Note: the PDK is modified. The flow below ran on ASAP7 with modified .lib files, in which the cells' delays, pin capacitances and power were randomly rescaled. The results are therefore not those of the original ASAP7. The other PDK files (.lef, .gds, wire RC) are unchanged.

`config.mk`:
```
export PLATFORM = asap7
export DESIGN_NAME = mash_pipe_acc_flat
export DESIGN_NICKNAME = d
export VERILOG_FILES = /design/src/rtl/mash_pipe_acc_pkg.sv /design/src/rtl/mash_pipe_acc_if.sv /design/src/rtl/mash_acc_slice.sv /design/src/rtl/mash_pipe_acc.sv /design/src/flat_wrapper.sv
export SDC_FILE = /design/constraint.sdc
export NUM_CORES = 1
export LEC_CHECK = 0
export BUFFER_PORTS_ARGS = -buffer_cell BUFx2_ASAP7_75t_R
export CAP_MARGIN = 20
export CORE_ASPECT_RATIO = 1.1
export CORE_MARGIN = 2
export CORE_UTILIZATION = 52
export CORNER = TC
export DETAILED_ROUTE_END_ITERATION = 10
export PLACE_DENSITY = 0.86
export REMOVE_ABC_BUFFERS = 1
export SLEW_MARGIN = 20
export SYNTH_ARGS = -nofsm -noshare
export SYNTH_HDL_FRONTEND = slang
export SYNTH_SLANG_ARGS = --single-unit
export TC_NLDM_LIB_FILES = /design/modified/asap7sc7p5t_AO_RVT_TT_nldm_211120.lib /design/modified/asap7sc7p5t_INVBUF_RVT_TT_nldm_220122.lib /design/modified/asap7sc7p5t_OA_RVT_TT_nldm_211120.lib /design/modified/asap7sc7p5t_SIMPLE_RVT_TT_nldm_211120.lib /design/modified/asap7sc7p5t_SEQ_RVT_TT_nldm_220123.lib
```
`constraint.sdc`:
```
# times in ps, capacitances in fF
create_clock -name i_clk -period 295 [get_ports i_clk]
set_input_delay 59 -clock i_clk [delete_from_list [all_inputs] [get_ports i_clk]]
set_output_delay 59 -clock i_clk [all_outputs]
set_load 5 [all_outputs]
```
`src/rtl/mash_pipe_acc_pkg.sv`:
```
// rtl/mash_pipe_acc_pkg.sv - shared MASH stage constants and LFSR helper
package mash_pipe_acc_pkg;

  localparam int MASH_SLICE_W    = 8;
  localparam int MASH_SLICE_SKEW = 2;
  localparam int MASH_NUM_SLICES = 3;

  // x^15 + x^14 + 1 Fibonacci LFSR: taps on state bits 14 and 13
  localparam int          MASH_LFSR_W    = 15;
  localparam logic [14:0] MASH_LFSR_SEED = 15'h0001;
  localparam logic [14:0] MASH_LFSR_TAPS = 15'h6000;

  typedef logic [MASH_SLICE_W-1:0] slice_t;

  function automatic logic [14:0] lfsr_next(input logic [14:0] s);
    return {s[13:0], ^(s & MASH_LFSR_TAPS)};
  endfunction

endpackage

```
`src/rtl/mash_pipe_acc_if.sv`:
```
// rtl/mash_pipe_acc_if.sv - skewed slice bus between MASH accumulator stages
interface mash_pipe_acc_if #(
  parameter int P_SLICE_W = 8
);
  logic                 en;
  logic                 clr;
  logic [P_SLICE_W-1:0] lsb;
  logic [P_SLICE_W-1:0] isb;
  logic [P_SLICE_W-1:0] msb;
  logic [P_SLICE_W-1:0] lsb_res;
  logic [P_SLICE_W-1:0] isb_res;
  logic [P_SLICE_W-1:0] msb_res;
  logic                 carry;

  modport master (
    output en, clr, lsb, isb, msb,
    input  lsb_res, isb_res, msb_res, carry
  );

  modport slave (
    input  en, clr, lsb, isb, msb,
    output lsb_res, isb_res, msb_res, carry
  );
endinterface

```
`src/rtl/mash_acc_slice.sv`:
```
// rtl/mash_acc_slice.sv - one accumulator slice with registered carry and delay pipe
module mash_acc_slice #(
  parameter int P_W          = 8,
  parameter int P_PIPE_DEPTH = 1
) (
  input  logic           clk,
  input  logic           rst,
  input  logic           en,
  input  logic           clr,
  input  logic [P_W-1:0] din,
  input  logic           cin,
  output logic [P_W-1:0] acc,
  output logic           carry_d
);

  logic [P_W:0] sum;
  logic         carry_q;

  assign sum = {1'b0, acc} + {1'b0, din} + {{P_W{1'b0}}, cin};

  // Accumulate modulo 2^P_W; the add's top bit becomes the registered carry
  always_ff @(posedge clk or posedge rst) begin
    if (rst) begin
      {carry_q, acc} <= '0;
    end else if (clr) begin
      {carry_q, acc} <= '0;
    end else if (en) begin
      {carry_q, acc} <= sum;
    end
  end

  // The carry register already supplies one cycle of delay, so the pipe adds
  // the remaining cycles needed to meet the next slice's skewed input.
  generate
    if (P_PIPE_DEPTH == 0) begin : g_no_pipe
      assign carry_d = carry_q;
    end else begin : g_pipe
      logic [P_PIPE_DEPTH-1:0] pipe;

      // Shift the carry toward the next slice, frozen by en
      always_ff @(posedge clk or posedge rst) begin
        if (rst) begin
          pipe <= '0;
        end else if (clr) begin
          pipe <= '0;
        end else if (en) begin
          pipe[0] <= carry_q;
          for (int i = 1; i < P_PIPE_DEPTH; i++) begin
            pipe[i] <= pipe[i-1];
          end
        end
      end

      assign carry_d = pipe[P_PIPE_DEPTH-1];
    end
  endgenerate

endmodule

```
`src/rtl/mash_pipe_acc.sv`:
```
// rtl/mash_pipe_acc.sv - skewed 3-slice first-order MASH accumulator (optional MASH_ACC_DITHER_EN)
module mash_pipe_acc
  import mash_pipe_acc_pkg::*;
#(
  parameter int P_SLICE_W    = MASH_SLICE_W,
  parameter int P_SLICE_SKEW = MASH_SLICE_SKEW
) (
  input  logic            i_clk,
  input  logic            i_rst,
  mash_pipe_acc_if.slave  bus
);

  logic                 cin0;
  logic                 c0_d;
  logic                 c1_d;
  logic [P_SLICE_W-1:0] lsb_acc;
  logic [P_SLICE_W-1:0] isb_acc;
  logic [P_SLICE_W-1:0] msb_acc;
  logic                 msb_carry;

`ifdef MASH_ACC_DITHER_EN
  logic [MASH_LFSR_W-1:0] lfsr;

  // Dither source: restarts from the seed on reset/clear, steps with en
  always_ff @(posedge i_clk or posedge i_rst) begin
    if (i_rst) begin
      lfsr <= MASH_LFSR_SEED;
    end else if (bus.clr) begin
      lfsr <= MASH_LFSR_SEED;
    end else if (bus.en) begin
      lfsr <= lfsr_next(lfsr);
    end
  end

  assign cin0 = lfsr[0];
`else
  assign cin0 = 1'b0;
`endif

  mash_acc_slice #(
    .P_W          (P_SLICE_W),
    .P_PIPE_DEPTH (P_SLICE_SKEW - 1)
  ) u_lsb (
    .clk     (i_clk),
    .rst     (i_rst),
    .en      (bus.en),
    .clr     (bus.clr),
    .din     (bus.lsb),
    .cin     (cin0),
    .acc     (lsb_acc),
    .carry_d (c0_d)
  );

  mash_acc_slice #(
    .P_W          (P_SLICE_W),
    .P_PIPE_DEPTH (P_SLICE_SKEW - 1)
  ) u_isb (
    .clk     (i_clk),
    .rst     (i_rst),
    .en      (bus.en),
    .clr     (bus.clr),
    .din     (bus.isb),
    .cin     (c0_d),
    .acc     (isb_acc),
    .carry_d (c1_d)
  );

  // The MSB carry is the stage output bit, so it leaves straight from the register
  mash_acc_slice #(
    .P_W          (P_SLICE_W),
    .P_PIPE_DEPTH (0)
  ) u_msb (
    .clk     (i_clk),
    .rst     (i_rst),
    .en      (bus.en),
    .clr     (bus.clr),
    .din     (bus.msb),
    .cin     (c1_d),
    .acc     (msb_acc),
    .carry_d (msb_carry)
  );

  assign bus.lsb_res = lsb_acc;
  assign bus.isb_res = isb_acc;
  assign bus.msb_res = msb_acc;
  assign bus.carry   = msb_carry;

endmodule

```
`src/flat_wrapper.sv`:
```
// flat-port wrapper written by rule: the top's interface ports become plain ports
module mash_pipe_acc_flat import mash_pipe_acc_pkg::*;
#(
  parameter int P_SLICE_W    = MASH_SLICE_W,
  parameter int P_SLICE_SKEW = MASH_SLICE_SKEW
)
  (i_clk, i_rst, bus_en, bus_clr, bus_lsb, bus_isb, bus_msb, bus_lsb_res, bus_isb_res, bus_msb_res, bus_carry);
  mash_pipe_acc_if #(.P_SLICE_W(P_SLICE_W)) bus_i ();
  input  logic i_clk;
  input  logic i_rst;
  input wire logic [$bits(bus_i.en)-1:0] bus_en;
  input wire logic [$bits(bus_i.clr)-1:0] bus_clr;
  input wire logic [$bits(bus_i.lsb)-1:0] bus_lsb;
  input wire logic [$bits(bus_i.isb)-1:0] bus_isb;
  input wire logic [$bits(bus_i.msb)-1:0] bus_msb;
  output wire logic [$bits(bus_i.lsb_res)-1:0] bus_lsb_res;
  output wire logic [$bits(bus_i.isb_res)-1:0] bus_isb_res;
  output wire logic [$bits(bus_i.msb_res)-1:0] bus_msb_res;
  output wire logic [$bits(bus_i.carry)-1:0] bus_carry;
  assign bus_i.en = bus_en;
  assign bus_i.clr = bus_clr;
  assign bus_i.lsb = bus_lsb;
  assign bus_i.isb = bus_isb;
  assign bus_i.msb = bus_msb;
  assign bus_lsb_res = bus_i.lsb_res;
  assign bus_isb_res = bus_i.isb_res;
  assign bus_msb_res = bus_i.msb_res;
  assign bus_carry = bus_i.carry;
  mash_pipe_acc #(.P_SLICE_W(P_SLICE_W), .P_SLICE_SKEW(P_SLICE_SKEW)) u_core (.i_clk(i_clk), .i_rst(i_rst), .bus(bus_i));
endmodule
```
`asap7_excerpts/config.mk`:
```
# Excerpt of asap7/config.mk
# The design's config.mk overrides what is set with ?=.
export DONT_USE_CELLS          = *x1p*_ASAP7* *xp*_ASAP7*
export DONT_USE_CELLS          += SDF* ICG*
export IO_PLACER_H             ?= M4
export IO_PLACER_V             ?= M5
export MIN_ROUTING_LAYER       ?= M2
export MIN_CLK_ROUTING_LAYER   ?= M4
export MAX_ROUTING_LAYER       ?= M7
```
`asap7_excerpts/tech.lef`:
```
# Excerpt of asap7/lef/asap7_tech_1x_201209.lef
LAYER M1
  TYPE ROUTING ;
  DIRECTION VERTICAL ;
  PITCH 0.036 ;
  WIDTH 0.018 ;
END M1
LAYER M2
  TYPE ROUTING ;
  DIRECTION HORIZONTAL ;
  WIDTH 0.018 ;
  PITCH 0.045 0.036 ;
END M2
LAYER M3
  TYPE ROUTING ;
  DIRECTION VERTICAL ;
  PITCH 0.036 ;
  WIDTH 0.018 ;
END M3
LAYER M4
  TYPE ROUTING ;
  DIRECTION HORIZONTAL ;
  PITCH 0.048 ;
  WIDTH 0.024 ;
END M4
LAYER M5
  TYPE ROUTING ;
  DIRECTION VERTICAL ;
  PITCH 0.048 ;
  WIDTH 0.024 ;
END M5
LAYER M6
  TYPE ROUTING ;
  DIRECTION HORIZONTAL ;
  PITCH 0.064 ;
  WIDTH 0.032 ;
END M6
LAYER M7
  TYPE ROUTING ;
  DIRECTION VERTICAL ;
  PITCH 0.064 ;
  WIDTH 0.032 ;
  TYPE ROUTING ;
  DIRECTION VERTICAL ;
END M7
# Excerpt of asap7/lef/asap7sc7p5t_28_R_1x_220121a.lef
SITE asap7sc7p5t
  CLASS CORE ;
  SIZE 0.054 BY 0.270 ;
END asap7sc7p5t
```
`asap7_excerpts/setRC.tcl`:
```
# Excerpt of asap7/setRC.tcl
# kohm/um and fF/um, for estimates until the routed wires are extracted.
set_layer_rc -layer M2 -resistance 4.62311E-02 -capacitance 1.84542E-01
set_layer_rc -layer M3 -resistance 3.63251E-02 -capacitance 1.53955E-01
set_layer_rc -layer M4 -resistance 2.03083E-02 -capacitance 1.89434E-01
set_layer_rc -layer M5 -resistance 1.93005E-02 -capacitance 1.71593E-01
set_layer_rc -layer M6 -resistance 1.18619E-02 -capacitance 1.76146E-01
set_layer_rc -layer M7 -resistance 1.25311E-02 -capacitance 1.47030E-01
set_wire_rc -signal -resistance 3.23151E-02 -capacitance 1.73323E-01
set_wire_rc -clock -resistance 5.13971E-02 -capacitance 1.44549E-01
```
`asap7_excerpts/modified/cells.lib`:
```
/* modified .lib: these are not the original PDK's values */
/* An excerpt, not the whole library; the values are the modified ones that the flow read. It holds,
   for a selection of cell families, the type with the most total area after synthesis (run 1). It
   also covers part of the worst setup path after layout (run 1). Some of that path's arcs have
   their delay table, with only the index points near the path's slews and loads. Where several
   tables fit an arc's edges, the slowest sets its delay; tables that set no delay on this path are
   left out. The other tables are samples, cut to their first index points. Units and nominal
   conditions, the same in each file, are given once. Other cells, attributes and tables are
   omitted. */
/* /design/modified/asap7sc7p5t_AO_RVT_TT_nldm_211120.lib (modified) */
library (asap7sc7p5t_AO_RVT_TT_nldm_211120) {
  delay_model : table_lookup;
  capacitive_load_unit (1,ff);
  leakage_power_unit : "1pW";
  time_unit : "1ps";
  voltage_unit : "1V";
  nom_voltage : 0.7;
  lu_table_template (delay_template_7x7_x1) {
    variable_1 : input_net_transition;
    variable_2 : total_output_net_capacitance;
  }
  cell (AO221x1_ASAP7_75t_R) {
    area : 0.1458;
    leakage_power () {
      value : 150.891;
    }
    pin (Y) {
      direction : output;
      function : "(A1 * A2) + (B1 * B2) + (C)";
      max_capacitance : 46.08;
      timing () {
        related_pin : "B1";
        timing_sense : positive_unate;
        timing_type : combinational;
        when : "(A1 * !A2 * B2 * !C)";
        cell_rise (delay_template_7x7_x1) {
          index_1 ("10, 20");
          index_2 ("0.72, 1.44, 2.88");
          values ( \
            "19.8279, 22.8614, 28.0936", \
            "22.4095, 25.4314, 30.6643" \
          );
        }
      }
    }
    pin (A1) {
      direction : input;
      capacitance : 0.542696;
    }
    pin (A2) {
      direction : input;
      capacitance : 0.503247;
    }
    pin (B1) {
      direction : input;
      capacitance : 0.595511;
    }
    pin (B2) {
      direction : input;
      capacitance : 0.557697;
    }
    pin (C) {
      direction : input;
      capacitance : 0.553907;
    }
  }
}
/* /design/modified/asap7sc7p5t_INVBUF_RVT_TT_nldm_220122.lib (modified) */
library (asap7sc7p5t_INVBUF_RVT_TT_nldm_211120) {
  lu_table_template (delay_template_7x7_x1) {
    variable_1 : input_net_transition;
    variable_2 : total_output_net_capacitance;
  }
  cell (BUFx2_ASAP7_75t_R) {
    area : 0.0729;
    leakage_power () {
      value : 140.519;
    }
    pin (Y) {
      direction : output;
      function : "A";
      max_capacitance : 92.16;
      timing () {
        related_pin : "A";
        timing_sense : positive_unate;
        timing_type : combinational;
        cell_rise (delay_template_7x7_x1) {
          index_1 ("5, 10");
          index_2 ("1.44, 2.88");
          values ( \
            "11.1404, 13.3216", \
            "12.3098, 14.4451" \
          );
        }
      }
    }
    pin (A) {
      direction : input;
      capacitance : 0.609078;
    }
  }
  cell (INVx1_ASAP7_75t_R) {
    area : 0.04374;
    leakage_power () {
      value : 57.8094;
    }
    pin (Y) {
      direction : output;
      function : "!A";
      max_capacitance : 46.08;
      timing () {
        related_pin : "A";
        timing_sense : negative_unate;
        timing_type : combinational;
        cell_fall (delay_template_7x7_x1) {
          index_1 ("20, 40, 80");
          index_2 ("0.72, 1.44, 2.88, 5.76");
          values ( \
            "10.5103, 13.9093, 19.1378, 28.8049", \
            "13.7998, 18.5355, 25.5665, 36.451", \
            "18.0518, 24.6666, 34.5245, 49.0282" \
          );
        }
      }
    }
    pin (A) {
      direction : input;
      capacitance : 0.632327;
    }
  }
}
/* /design/modified/asap7sc7p5t_OA_RVT_TT_nldm_211120.lib (modified) */
library (asap7sc7p5t_OA_RVT_TT_nldm_211120) {
  lu_table_template (delay_template_7x7_x1) {
    variable_1 : input_net_transition;
    variable_2 : total_output_net_capacitance;
  }
  power_lut_template (power_template_7x7_x1) {
    variable_1 : input_transition_time;
    variable_2 : total_output_net_capacitance;
  }
  cell (OA211x2_ASAP7_75t_R) {
    area : 0.11664;
    leakage_power () {
      value : 114.081;
    }
    pin (Y) {
      direction : output;
      function : "(A1 * B * C) + (A2 * B * C)";
      max_capacitance : 92.16;
      timing () {
        related_pin : "A1";
        timing_sense : positive_unate;
        timing_type : combinational;
        cell_rise (delay_template_7x7_x1) {
          index_1 ("5, 10, 20");
          index_2 ("1.44, 2.88, 5.76");
          values ( \
            "20.0579, 23.25, 28.5796", \
            "21.1322, 24.3283, 29.6515", \
            "23.492, 26.6766, 31.9841" \
          );
        }
      }
      internal_power () {
        related_pin : "C";
        when : "(!A1 * A2 * B)";
        rise_power (power_template_7x7_x1) {
          index_1 ("5, 10");
          index_2 ("1.44, 2.88");
          values ( \
            "0.246309, 0.254399", \
            "0.243729, 0.252002" \
          );
        }
      }
    }
    pin (A1) {
      direction : input;
      capacitance : 0.483211;
    }
    pin (A2) {
      direction : input;
      capacitance : 0.511739;
    }
    pin (B) {
      direction : input;
      capacitance : 0.389874;
    }
    pin (C) {
      direction : input;
      capacitance : 0.400409;
    }
  }
}
/* /design/modified/asap7sc7p5t_SIMPLE_RVT_TT_nldm_211120.lib (modified) */
library (asap7sc7p5t_SIMPLE_RVT_TT_nldm_211120) {
  lu_table_template (delay_template_7x7_x1) {
    variable_1 : input_net_transition;
    variable_2 : total_output_net_capacitance;
  }
  power_lut_template (power_template_7x7_x1) {
    variable_1 : input_transition_time;
    variable_2 : total_output_net_capacitance;
  }
  cell (AND3x1_ASAP7_75t_R) {
    area : 0.08748;
    leakage_power () {
      value : 122.927;
    }
    pin (Y) {
      direction : output;
      function : "(A * B * C)";
      max_capacitance : 46.08;
    }
    pin (A) {
      direction : input;
      capacitance : 0.55437;
    }
    pin (B) {
      direction : input;
      capacitance : 0.519834;
    }
    pin (C) {
      direction : input;
      capacitance : 0.519153;
    }
  }
  cell (AND3x2_ASAP7_75t_R) {
    area : 0.10206;
    pin (Y) {
      direction : output;
      function : "(A * B * C)";
      max_capacitance : 92.16;
      timing () {
        related_pin : "C";
        timing_sense : positive_unate;
        timing_type : combinational;
        cell_rise (delay_template_7x7_x1) {
          index_1 ("5, 10");
          index_2 ("1.44, 2.88");
          values ( \
            "26.7644, 30.7221", \
            "27.7015, 31.6783" \
          );
        }
      }
    }
    pin (A) {
      direction : input;
      capacitance : 0.555031;
    }
    pin (B) {
      direction : input;
      capacitance : 0.517757;
    }
    pin (C) {
      direction : input;
      capacitance : 0.549067;
    }
  }
  cell (FAx1_ASAP7_75t_R) {
    area : 0.20412;
    pin (CON) {
      direction : output;
      function : "(!A * !B) + (!A * !CI) + (!B * !CI)";
      max_capacitance : 46.08;
      timing () {
        related_pin : "CI";
        timing_sense : negative_unate;
        timing_type : combinational;
        when : "(!A * B)";
        cell_rise (delay_template_7x7_x1) {
          index_1 ("10, 20, 40");
          index_2 ("0.72, 1.44, 2.88");
          values ( \
            "18.2658, 23.5486, 33.9504", \
            "21.0122, 26.3743, 36.7619", \
            "26.8293, 32.3813, 42.7738" \
          );
        }
      }
    }
    pin (SN) {
      direction : output;
      function : "(A * B * !CI) + (A * !B * CI) + (!A * B * CI) + (!A * !B * !CI)";
      max_capacitance : 46.08;
    }
    pin (A) {
      direction : input;
      capacitance : 2.41159;
    }
    pin (B) {
      direction : input;
      capacitance : 2.63566;
    }
    pin (CI) {
      direction : input;
      capacitance : 1.97269;
    }
  }
  cell (MAJx2_ASAP7_75t_R) {
    area : 0.13122;
    leakage_power () {
      value : 234.003;
    }
    pin (Y) {
      direction : output;
      function : "(A * B) + (A * C) + (B * C)";
      max_capacitance : 92.16;
    }
    pin (A) {
      direction : input;
      capacitance : 0.788856;
    }
    pin (B) {
      direction : input;
      capacitance : 1.48858;
    }
    pin (C) {
      direction : input;
      capacitance : 1.26589;
    }
  }
  cell (NAND2x1_ASAP7_75t_R) {
    area : 0.08748;
    leakage_power () {
      value : 123.168;
    }
    pin (Y) {
      direction : output;
      function : "(!A) + (!B)";
      max_capacitance : 46.08;
      timing () {
        related_pin : "A";
        timing_sense : negative_unate;
        timing_type : combinational;
        cell_fall (delay_template_7x7_x1) {
          index_1 ("20, 40, 80");
          index_2 ("1.44, 2.88, 5.76");
          values ( \
            "8.54159, 11.432, 16.8122", \
            "10.6009, 13.9796, 19.9403", \
            "13.3334, 17.6574, 24.8165" \
          );
        }
      }
      internal_power () {
        related_pin : "B";
        rise_power (power_template_7x7_x1) {
          index_1 ("5, 10");
          index_2 ("0.72, 1.44");
          values ( \
            "0.24043, 0.249994", \
            "0.230971, 0.238464" \
          );
        }
      }
    }
    pin (A) {
      direction : input;
      capacitance : 1.11891;
    }
    pin (B) {
      direction : input;
      capacitance : 1.11907;
    }
  }
  cell (NOR2x1_ASAP7_75t_R) {
    area : 0.08748;
    leakage_power () {
      value : 79.6009;
    }
    pin (Y) {
      direction : output;
      function : "(!A * !B)";
      max_capacitance : 46.08;
      timing () {
        related_pin : "A";
        timing_sense : negative_unate;
        timing_type : combinational;
        cell_rise (delay_template_7x7_x1) {
          index_1 ("5, 10, 20");
          index_2 ("0.72, 1.44");
          values ( \
            "6.64724, 8.65669", \
            "7.72415, 9.74946", \
            "9.43397, 11.6876" \
          );
        }
      }
    }
    pin (A) {
      direction : input;
      capacitance : 1.1015;
    }
    pin (B) {
      direction : input;
      capacitance : 1.1189;
    }
  }
  cell (OR3x1_ASAP7_75t_R) {
    area : 0.08748;
    leakage_power () {
      value : 70.1384;
    }
    pin (Y) {
      direction : output;
      function : "(A) + (B) + (C)";
      max_capacitance : 46.08;
      timing () {
        related_pin : "C";
        timing_sense : positive_unate;
        timing_type : combinational;
        cell_rise (delay_template_7x7_x1) {
          index_1 ("10, 20, 40");
          index_2 ("0.72, 1.44");
          values ( \
            "9.76848, 11.687", \
            "11.6835, 13.5751", \
            "14.4234, 16.3401" \
          );
        }
      }
    }
    pin (A) {
      direction : input;
      capacitance : 0.544188;
    }
    pin (B) {
      direction : input;
      capacitance : 0.508817;
    }
    pin (C) {
      direction : input;
      capacitance : 0.50908;
    }
  }
  cell (TIEHIx1_ASAP7_75t_R) {
    area : 0.04374;
    leakage_power () {
      value : 0.640088;
    }
    pin (H) {
      direction : output;
      function : "1";
    }
  }
  cell (XNOR2x2_ASAP7_75t_R) {
    area : 0.16038;
    leakage_power () {
      value : 274.383;
    }
    pin (Y) {
      direction : output;
      function : "(A * B) + (!A * !B)";
      max_capacitance : 92.16;
      timing () {
        related_pin : "A";
        timing_sense : positive_unate;
        timing_type : combinational;
        when : "B";
        cell_rise (delay_template_7x7_x1) {
          index_1 ("5, 10");
          index_2 ("1.44, 2.88");
          values ( \
            "13.6299, 15.9301", \
            "14.3485, 16.6485" \
          );
        }
      }
    }
    pin (A) {
      direction : input;
      capacitance : 0.962928;
    }
    pin (B) {
      direction : input;
      capacitance : 0.930945;
    }
  }
}
/* /design/modified/asap7sc7p5t_SEQ_RVT_TT_nldm_220123.lib (modified) */
library (asap7sc7p5t_SEQ_RVT_TT_nldm_220123) {
  lu_table_template (delay_template_7x7) {
    variable_1 : input_net_transition;
    variable_2 : total_output_net_capacitance;
  }
  power_lut_template (passive_power_template_7x1) {
    variable_1 : input_transition_time;
  }
  cell (DFFASRHQNx1_ASAP7_75t_R) {
    area : 0.37908;
    leakage_power () {
      value : 225.073;
    }
    pin (QN) {
      direction : output;
      function : "IQN";
      max_capacitance : 46.08;
      timing () {
        related_pin : "CLK";
        timing_sense : non_unate;
        timing_type : rising_edge;
        cell_fall (delay_template_7x7) {
          index_1 ("10, 20, 40");
          index_2 ("0.72, 1.44, 2.88");
          values ( \
            "38.9, 43.0977, 49.6407", \
            "41.3173, 45.5162, 52.0605", \
            "45.3911, 49.595, 56.1412" \
          );
        }
      }
    }
    pin (CLK) {
      direction : input;
      capacitance : 0.444383;
      internal_power () {
        when : "(!D * !RESETN * !SETN * !QN)";
        rise_power (passive_power_template_7x1) {
          index_1 ("5, 10");
          values ( \
            "0.272354, 0.26939" \
          );
        }
      }
    }
    pin (D) {
      direction : input;
      capacitance : 0.539212;
    }
    pin (RESETN) {
      direction : input;
      capacitance : 0.710198;
    }
    pin (SETN) {
      direction : input;
      capacitance : 1.03627;
    }
    ff (IQN,IQNN) {
      clear : "!SETN";
      clocked_on : "CLK";
      next_state : "!D";
      preset : "!RESETN";
    }
  }
}
```
The following results are with the modified .lib, not the original.
---- Cells and area after synthesis (run 1), for the excerpt's cell types ----
instances and area
  cell type                      number  area of all instances (µm²)
  DFFASRHQNx1                    29      10.993
  NAND2x1                        22      1.925
  OA211x2                        14      1.633
  MAJx2                          12      1.575
  OR3x1                          17      1.487
  XNOR2x2                        9       1.443
  INVx1                          31      1.356
  FAx1                           6       1.225
  AND3x1                         13      1.137
  AO221x1                        7       1.021
  BUFx2                          8       0.583
  NOR2x1                         4       0.350
  AND3x2                         1       0.102
  TIEHIx1                        1       0.044
  types not in the excerpt (24)  112     12.685
  all cells                      286     37.558

---- Slew, load and delay along the final worst setup path (run 1) ----
With extracted wires. A load is pins plus wire; the timer also models wire resistance, so a delay can differ from the table's value at that load.
start of the path
  kind .................................... reg-to-reg
  launch clock arrival .................... 31.1 ps
arcs
  cell type    timing arc  transitions   wire delay to the input (ps)  input slew (ps)  load (fF)  cell delay (ps)  output arrival (ps)
  DFFASRHQNx1  CLK -> QN   rise -> fall  0.0                           16.6             1.65       45.5             76.6
  INVx1        A -> Y      fall -> rise  0.2                           21.3             1.87       18.1             94.9
  NAND2x1      A -> Y      rise -> fall  0.1                           22.6             2.07       10.0             105.0
  FAx1         CI -> CON   fall -> rise  0.1                           11.6             1.53       24.6             129.8
  INVx1        A -> Y      rise -> fall  0.1                           43.8             2.05       22.1             152.0
  FAx1         CI -> CON   fall -> rise  0.1                           25.5             1.96       31.7             183.9
  AO21x1       B -> Y      rise -> rise  0.2                           50.9             1.24       21.4             205.4
  AO221x1      B1 -> Y     rise -> rise  0.1                           12.5             1.78       24.7             230.2
  AND4x1       C -> Y      rise -> rise  0.2                           18.4             1.41       33.5             263.9
  OR3x1        C -> Y      rise -> rise  0.1                           20.2             0.69       11.6             275.6
  AND3x2       C -> Y      rise -> rise  0.1                           6.1              0.58       24.6             300.2
end of the path
  arrival time ............................ 300.3 ps
  required time ........................... 314.1 ps
  slack ................................... 13.8 ps

The following results are with the modified .lib, not the original.
==> flow_summary.json, run 1 <==
{
  "synth_warnings": 1,
  "slew_viol_final": 0,
  "first_iter_violations": 113,
  "ys_top_cells_by_area": "DFFASRHQNx1 29%, NAND2x1 5.1%, OA211x2 4.3%",
  "cts_resized": 0,
  "drc": 0,
  "worst_slack_ps": 13.80,
  "via_count": 2965,
  "finalHoldViolCount": 0,
  "areaGrowthSynthToFinish_pct": 21.43,
  "clk_latency_ps": 33,
  "antenna_cells": 0,
  "syn_inst": 286,
  "numCtsBuffers": 5,
  "synth_top_cell_area_share_pct": 29.27,
  "grt_setup_unrepaired": "no",
  "hold_path_end": "u_core.u_isb.acc[7]$_DFFE_PP0P_",
  "critPathKind": "reg -> reg",
  "ys_ff_latch": 29,
  "r2r-start": "u_core.u_lsb.acc[0]$_DFFE_PP0P_",
  "yosysMostFrequentCell": "INVx1",
  "io_pins": 53,
  "hpwl_um": 618.6,
  "maxCapViolCount": 0,
  "die_w_um": 12.10,
  "async_flop_share_pct": 100.0,
  "grt_pass1_vias": 2836,
  "start_util_pct": 54.03,
  "finalCriticalPeriod_ps": 281.2,
  "post_dp_cell_area_um2": 44.99,
  "clock-root-buffer": "BUFx2",
  "hold_start": "bus_isb[7]",
  "min_path_cells": 3,
  "final_cell_area_um2": 45.61,
  "syn_avg_cell_area_um2": 0.1313,
  "viasPerCell": 6.708,
  "switchingPower_mw": 0.1648,
  "synth-main-ff-cell": "DFFASRHQNx1",
  "hold_path.class": "in -> reg",
  "wl_per_cell_um": 1.747,
  "rrSetupSlack_ps": 14,
  "synth_area_um2": 37.56,
  "cts_tree": "done",
  "core.rowCount": 32,
  "reg2reg_to": "u_core.u_lsb.acc[7]$_DFFE_PP0P_",
  "drive_gt1_share_pct": 45.50,
  "swShare_pct": 40.76,
  "synth_seq_area_share_pct": 29.27,
  "min_period_over_period_pct": 95.32,
  "synth_cell_types": 38,
  "hold_buffers": 0,
  "grt_max_degree": 30,
  "slew_headroom_pct": 79.85,
  "fin_util_pct": 65.60,
  "max_freq_mhz": 3556,
  "hold_ws_ps": 45.71,
  "clkTransAtPathRegs_ps": 19,
  "wirelength_um": 772,
  "drtPass1Iterations": 3,
  "critPathLaunchType": "flip-flop",
  "grt_overflow": 0,
  "tightest_slew_ps": 64.48,
  "end_kind": "flip-flop",
  "leakagePower_nw": 32.31,
  "power_frac_seq_pct": 29.5,
  "finalClockSkew_ps": 3.121,
  "clkPwrFrac_pct": 18.4,
  "dieArea_um2": 156.3,
  "vdd_drop_max_v": 0.002355,
  "worstPathArrival_ps": 300,
  "worstPathRequired_ps": 314,
  "dieHeight_um": 12.91,
  "grt_usage_pct": 6.036,
  "power.density_mw_per_mm2": 8865,
  "cts_setup_buffers": 0,
  "final_net_count": 412,
  "cts-htree-levels": 2,
  "dpl_worst_slack_ps": -9.423,
  "clockBufferDepth": 2,
  "gp_congestion": 0.5521,
  "synth_top_area_cell": "DFFASRHQNx1",
  "p_comb_share_pct": 52.1,
  "synth_common_cells": "31 x INVx1, 29 x DFFASRHQNx1, 22 x NAND2x1, 17 x OR3x1, 14 x OA211x2",
  "ant_nets": 0,
  "grt_pass1_wl_um": 1283,
  "outcome": "finished, final reports clean",
  "coreArea_um2": 69.52,
  "cp_max_fo": 2,
  "r2r.worst_path.cells": 10,
  "setup_viol_count_final": 0,
  "clkSinkCount": 29,
  "io_buffers": 52,
  "intPower_mw": 0.2395
}
[sequential cells by signal (all words and copies together) (netlist names)]
| name | cells |
|---|---|
| u_core.u_msb.acc | 8 |
| u_core.u_lsb.carry_q | 1 |
| u_core.u_isb.carry_q | 1 |
| u_core.u_msb.carry_d | 1 |
| u_core.u_lsb.acc | 8 |
| u_core.u_isb.acc | 8 |
| u_core.u_isb.carry_d | 1 |
| u_core.u_lsb.carry_d | 1 |
[cell type report]
type / instances / area (um2)
flip-flops and latches: 29 / 10.99
well taps: 64 / 1.866
multi-input cells: 200 / 23.43
fillers: 380 / 23.91
repair buffers: 66 / 5.016
clock buffers: 7 / 0.6124
inverters: 47 / 2.420
tie cells: 29 / 1.268
[power groups by stage]
| stage | sequential [mW] | combinational [mW] | clock [mW] |
|---|---|---|---|
| 2_1_floorplan | 0.119 | 0.164 | 0 |
| 3_3_place_gp | 0.121 | 0.209 | 0 |
| 3_5_place_dp | 0.121 | 0.211 | 0 |
| 4_1_cts | 0.119 | 0.212 | 0.0749 |
| 5_1_grt | 0.120 | 0.220 | 0.0787 |
| 6_report | 0.119 | 0.211 | 0.0744 |
[worst max-delay path by stage]
stage,endpoint,cells past startpoint,from,slack [ps]
floorplan,u_core.u_lsb.acc[7]$_DFFE_PP0P_,10,u_core.u_lsb.acc[0]$_DFFE_PP0P_,-10
global placement,u_core.u_isb.acc[4]$_DFFE_PP0P_,11,bus_isb[0],-4
detailed placement,u_core.u_isb.acc[4]$_DFFE_PP0P_,11,bus_isb[0],-9
CTS,u_core.u_lsb.acc[7]$_DFFE_PP0P_,10,u_core.u_lsb.acc[0]$_DFFE_PP0P_,11
global route,u_core.u_lsb.acc[7]$_DFFE_PP0P_,10,u_core.u_lsb.acc[0]$_DFFE_PP0P_,0.4
finish,u_core.u_lsb.acc[7]$_DFFE_PP0P_,10,u_core.u_lsb.acc[0]$_DFFE_PP0P_,14
[cell families after synthesis]
family / count (synthesis) / synth area share (%)
AND/OR/NAND/NOR: 87 / 21.82
other: 1 / 0.1165
adder cells (fa/ha/maj): 18 / 7.453
AO/OA/AOI/OAI: 82 / 27.52
XOR/XNOR: 13 / 5.590
buffers and inverters: 56 / 8.230
flip-flops: 29 / 29.27
[metal layers]
layer	part of all wire [%]	up-vias	routed length [um]	global-route usage (%)
M4	10	34	77	2.261
M2	36	1619	277	12.62
M6	0	0	0	0
M7	0	-	0	0
M1	-	1133	-	-
M3	49	179	381	12.43
M5	4.5	0	35	2.022
[placed cells by master (no fill, tap or decap), types with 12 or more instances in the layout]
cell,instances
BUFx2,58
INVx1,31
DFFASRHQNx1,29
TIEHIx1,29
NAND2x1,22
OR3x1,17
OA211x2,14
BUFx3,14
OA21x2,13
OAI21x1,13
AND3x1,13
MAJx2,12
[stage by stage]
stage	TNS [ps]	instances	total power [mW]
2_1_floorplan	-12.76	305	0.2834
3_3_place_gp	-8.723	435	0.3297
3_5_place_dp	-27.45	435	0.3323
4_1_cts	0	442	0.4058
5_1_grt	0	442	0.4192
6_report	0	442	0.4043
[critical path: stages (launching register included)]
cell	delay, ps
DFFASRHQNx1	46
INVx1	18
NAND2x1	10
FAx1	25
INVx1	22
FAx1	32
AO21x1	21
AO221x1	25
AND4x1	33
OR3x1	12
AND3x2	25
Note: power is estimated with default switching activity, not from simulation.
==> run 2: changes to the inputs <==
Settings changed: CORE_UTILIZATION 52 to 51, CTS_BUF_LIST from default to BUFx4_ASAP7_75t_R BUFx8_ASAP7_75t_R BUFx16f_ASAP7_75t_R, GPL_ROUTABILITY_DRIVEN from default to 0, PLACE_DENSITY 0.86 to 0.85.
The following results are with the modified .lib, not the original.
==> flow_summary.json, run 2 (same netlist as run 1, synthesis figures left out) <==
{
  "wirelength_um": 805,
  "ff_latch_area_um2": 10.99,
  "nFillCells": 386,
  "critPathLaunchType": "flip-flop",
  "worstPathRequired_ps": 316,
  "clk_latency_ps": 35,
  "dieHeight_um": 13,
  "r2r.worst_path.cells": 10,
  "critical_path.most_common_cell": "FAx1",
  "outcome": "finished, final reports clean",
  "power.density_mw_per_mm2": 9276,
  "r2r-start": "u_core.u_msb.acc[0]$_DFFE_PP0P_",
  "numCtsBuffers": 5,
  "hpwl_um": 636.9,
  "grt_overflow": 0,
  "hold_start": "bus_isb[7]",
  "hold_buffers": 0,
  "final_net_count": 412,
  "finalHoldViolCount": 0,
  "min_period_over_period_pct": 95.21,
  "grt_usage_pct": 6.256,
  "fin_util_pct": 65.42,
  "vdd_drop_max_v": 0.002464,
  "start_util_pct": 53.67,
  "min_path_cells": 3,
  "layout_common_cells": "52 x BUFx2, 31 x INVx1, 29 x DFFASRHQNx1, 29 x TIEHIx1, 22 x NAND2x1",
  "post_dp_cell_area_um2": 44.99,
  "slew_headroom_pct": 74.73,
  "via_count": 3033,
  "setup_viol_count_final": 0,
  "clkSinkCount": 29,
  "multi_input_area_um2": 23.43,
  "clkTransAtPathRegs_ps": 13,
  "wl_per_cell_um": 1.821,
  "cts-htree-levels": 2,
  "ant_nets": 0,
  "rrSetupSlack_ps": 14,
  "core.rowCount": 32,
  "antenna_cells": 0,
  "cts_resized": 0,
  "grt_setup_unrepaired": "no",
  "final_cell_area_um2": 45.78,
  "cp_max_fo": 4,
  "hold_path.class": "in -> reg",
  "leakagePower_nw": 32.62,
  "areaGrowthSynthToFinish_pct": 21.89,
  "slowest_stage": "DFFASRHQNx1",
  "drive_gt1_share_pct": 45.50,
  "dpl_worst_slack_ps": -8.092,
  "tightest_slew_ps": 80.88,
  "finalSetupTns_ps": 0,
  "cts_tree": "done",
  "maxCapViolCount": 0,
  "critPathLaunch": "u_core.u_msb.acc[0]$_DFFE_PP0P_",
  "clockBufferDepth": 2,
  "hold_path_end": "u_core.u_isb.acc[7]$_DFFE_PP0P_",
  "critPathKind": "reg -> reg",
  "viasPerCell": 6.862,
  "max_freq_mhz": 3560,
  "layout_commonest_cell": "BUFx2",
  "first_iter_violations": 118,
  "io_pins": 53,
  "slew_viol_final": 0,
  "reg2reg_to": "u_core.u_msb.carry_d$_DFFE_PP0P_",
  "grt_pass1_wl_um": 1315,
  "io_buffers": 52,
  "die_w_um": 12.18,
  "grt_pass1_vias": 2853,
  "dieArea_um2": 158.4,
  "clock-root-buffer": "BUFx4",
  "grt_max_degree": 30,
  "end_kind": "flip-flop",
  "drtPass1Iterations": 4,
  "crit_chain": "FAx1 -> INVx1 -> FAx1 -> BUFx3 -> NOR2x1 -> AO221x1 -> AOI21x1 -> OA31x2 -> MAJx2 -> OA21x2",
  "cts_setup_buffers": 0,
  "finalPower_mw": 0.4247,
  "worstPathArrival_ps": 302,
  "finalClockSkew_ps": 2.291,
  "coreArea_um2": 69.98,
  "finalCriticalPeriod_ps": 280.9,
  "max_stage_delay_ps": 55,
  "drc": 0,
  "worst_slack_ps": 14.13
}
==> run 2: cell types whose count changed in the layout (fill, tap and decap cells not counted) <==
| cell | previous run | this run |
|---|---|---|
| BUFx4 | 0 | 6 |
| BUFx2 | 58 | 52 |
==> run 2: how the worst max path moves through the flow <==
stage | end | cells past startpoint | slack [ps]
6_report | u_core.u_msb.carry_d$_DFFE_PP0P_ | 10 | 14
3_3_place_gp | u_core.u_isb.acc[4]$_DFFE_PP0P_ | 11 | -4
3_5_place_dp | u_core.u_msb.carry_d$_DFFE_PP0P_ | 12 | -8
4_1_cts | u_core.u_lsb.acc[7]$_DFFE_PP0P_ | 10 | 13
5_1_grt | u_core.u_lsb.acc[7]$_DFFE_PP0P_ | 10 | 3
2_1_floorplan | u_core.u_lsb.acc[7]$_DFFE_PP0P_ | 10 | -10
==> run 2: per-layer routing <==
layer / up-vias / GRT usage (%) / wire (um)
M2: 1697 / 12.78 / 274
M7: - / 0 / 0
M4: 38 / 2.225 / 78
M3: 165 / 13.16 / 410
M6: 0 / 0 / 0
M1: 1133 / - / -
M5: 0 / 2.234 / 41
==> run 2: cell type report <==
cell class              count  share of cell area (%)
repair buffers             66                   10.96
well taps                  64                   4.076
clock buffers               7                   1.720
inverters                  47                   5.287
multi-input cells         200                   51.18
tie cells                  29                   2.771
flip-flops and latches     29                   24.01
==> run 2: stage by stage <==
step / instances / hold WS (ps)
after detailed placement: 435 / 56.20
after global placement: 435 / 55.57
after global routing: 442 / 44.37
after floorplan: 305 / 52.83
final: 442 / 44.66
after CTS: 442 / 44.26
==> run 2: power breakdown <==
| part | leakage (nW) | total [mW] | internal, mW | switching, mW |
|---|---|---|---|---|
| clock network | 0.984 | 0.0935 | 0.0538 | 0.0397 |
| logic | 28.1 | 0.211 | 0.104 | 0.107 |
| registers | 3.51 | 0.120 | 0.0999 | 0.0199 |
==> run 2: critical path: cells and delay by family (launching register included) <==
kind                       cells  cell delay, ps
buffers and inverters          2              40
DFF                            1              55
AOI/OAI and AO/OA              4              88
and+or+nand+nor                1               6
adders and majority gates      3              76
==> run 3: changes to the inputs <==
Settings changed: PLACE_DENSITY 0.85 to default, PLACE_DENSITY_LB_ADDON from default to 0.08.
The following results are with the modified .lib, not the original.
==> flow_summary.json, run 3 (same netlist as run 1, synthesis figures left out) <==
{
  "post_dp_cell_area_um2": 44.99,
  "antenna_cells": 0,
  "grt_busiest_layer": "M2",
  "layout_common_cells": "52 x BUFx2, 30 x INVx1, 29 x DFFASRHQNx1, 29 x TIEHIx1, 22 x NAND2x1",
  "multi_input_area_um2": 23.43,
  "die_w_um": 12.18,
  "min_period_over_period_pct": 96.91,
  "grt_max_degree": 30,
  "path_buf_inv": 2,
  "tightest_slew_ps": 73.95,
  "path_delay_family": "simple AND/OR/NAND/NOR gates",
  "hold_path.class": "in -> reg",
  "final_net_count": 414,
  "r2r.worst_path.cells": 10,
  "finalClockSkew_ps": 1.901,
  "max_stage_delay_ps": 50,
  "maxCapViolCount": 0,
  "worstPathRequired_ps": 316,
  "drc": 0,
  "ff_latch_area_um2": 10.99,
  "dieHeight_um": 13,
  "start_util_pct": 53.67,
  "grt_usage_pct": 6.018,
  "wirelength_um": 764,
  "vdd_drop_max_v": 0.002187,
  "clkTransAtPathRegs_ps": 13,
  "outcome": "finished, final reports clean",
  "hold_buffers": 0,
  "io_buffers": 52,
  "finalCriticalPeriod_ps": 285.9,
  "rrSetupSlack_ps": 9,
  "hpwl_um": 604.4,
  "use_m3_pct": 12.48,
  "max_freq_mhz": 3498,
  "wl_m2_um": 284,
  "grt.m2_usage_pct": 12.65,
  "cts_tree": "done",
  "ant_nets": 0,
  "worstPathArrival_ps": 307,
  "leakagePower_nw": 32.96,
  "min_path_cells": 3,
  "areaGrowthSynthToFinish_pct": 22.40,
  "r2r-start": "u_core.u_lsb.acc[0]$_DFFE_PP0P_",
  "coreArea_um2": 69.98,
  "clk_latency_ps": 34,
  "end_kind": "flip-flop",
  "finalSetupTns_ps": 0,
  "setup_viol_count_final": 0,
  "critPathLaunch": "u_core.u_lsb.acc[0]$_DFFE_PP0P_",
  "reg2reg_to": "u_core.u_lsb.acc[7]$_DFFE_PP0P_",
  "drtPass1Iterations": 4,
  "grt_overflow": 0,
  "slew_headroom_pct": 76.89,
  "io_pins": 53,
  "slowest_stage": "DFFASRHQNx1",
  "nFillCells": 407,
  "finalHoldViolCount": 0,
  "numCtsBuffers": 5,
  "critPathLaunchType": "flip-flop",
  "power.density_mw_per_mm2": 9240,
  "viasPerCell": 6.516,
  "via_count": 2893,
  "cp.depth": 10,
  "core.rowCount": 32,
  "clock-root-buffer": "BUFx4",
  "dieArea_um2": 158.4,
  "slew_viol_final": 0,
  "wl_per_cell_um": 1.721,
  "crit_chain": "INVx2 -> NAND2x1 -> FAx1 -> INVx1 -> FAx1 -> AO21x1 -> AO221x1 -> AND4x1 -> OR3x1 -> AND3x2",
  "cp_max_fo": 3,
  "clockBufferDepth": 2,
  "cts-htree-levels": 2,
  "first_iter_violations": 91,
  "clkSinkCount": 29,
  "drive_gt1_share_pct": 46.05,
  "final_cell_area_um2": 45.97,
  "wl_m3_um": 373,
  "grt_pass1_vias": 2765,
  "wl_m4_um": 73,
  "crit_path_end": "u_core.u_lsb.acc[7]$_DFFE_PP0P_",
  "critical_path.most_common_cell": "FAx1",
  "grtUsagem4_pct": 2.050,
  "layout_commonest_cell": "BUFx2",
  "critPathKind": "reg -> reg",
  "grt_pass1_wl_um": 1266
}
run 3: cell count changes in the layout (fill, tap and decap cells not counted), sizes merged:
| cell | delta |
|---|---|
| BUF | +2 |
run 3: final cells by class:
cell class / instances / area share, %
clock buffers: 7 / 1.713
inverters: 47 / 5.297
multi-input cells: 200 / 50.97
flip-flops and latches: 29 / 23.91
well taps: 64 / 4.060
tie cells: 29 / 2.759
repair buffers: 68 / 11.29
run 3: worst min-delay path by stage:
stage / from / end / slack, ps
after floorplan: u_core.u_isb.carry_q$_DFFE_PP0P_ / u_core.u_isb.carry_q$_DFFE_PP0P_ / 53
after global placement: u_core.u_isb.carry_q$_DFFE_PP0P_ / u_core.u_isb.carry_q$_DFFE_PP0P_ / 56
after detailed placement: u_core.u_isb.carry_q$_DFFE_PP0P_ / u_core.u_isb.carry_q$_DFFE_PP0P_ / 54
after CTS: bus_isb[7] / u_core.u_isb.acc[7]$_DFFE_PP0P_ / 45
after global routing: bus_isb[7] / u_core.u_isb.acc[7]$_DFFE_PP0P_ / 45
final: bus_isb[7] / u_core.u_isb.acc[7]$_DFFE_PP0P_ / 45
run 3: stage by stage:
step	util, %	instances	hold slack, ps	setup slack [ps]	power [mW]
global placement	64.29	435	55.77	-5.364	0.3308
CTS	65.42	442	44.77	8.043	0.4268
floorplan	-	305	52.83	-9.743	0.2834
finish	65.69	444	45.49	9.125	0.4248
detailed placement	64.29	435	54.29	-8.326	0.3322
global route	65.69	444	44.87	-0.4241	0.4413
run 3: worst reg2reg max path, stage delays in order (launching register included):
cell and delay [ps]:
DFFASRHQNx1 50, INVx2 15, NAND2x1 9, FAx1 25
INVx1 26, FAx1 33, AO21x1 21, AO221x1 25
AND4x1 33, OR3x1 11, AND3x2 25
run 3: what timing repair did:
item,CTS,global route
setup endpoints to repair,0,1
resized for setup,0,1
setup buffers,0,2
run 3: report_power, final:
part | internal (mW) | switching (mW) | leakage (nW) | total, mW
combinational | 0.105 | 0.107 | 28.5 | 0.212
sequential | 0.0999 | 0.0195 | 3.51 | 0.119
clock | 0.0538 | 0.0397 | 0.984 | 0.0936
run 3: routing by layer:
layer | vias up | share of wire (%)
M7 | - | 0
M6 | 0 | 0
M5 | 0 | 4.3
M4 | 34 | 9.6
M3 | 158 | 49
M2 | 1564 | 37
M1 | 1137 | -
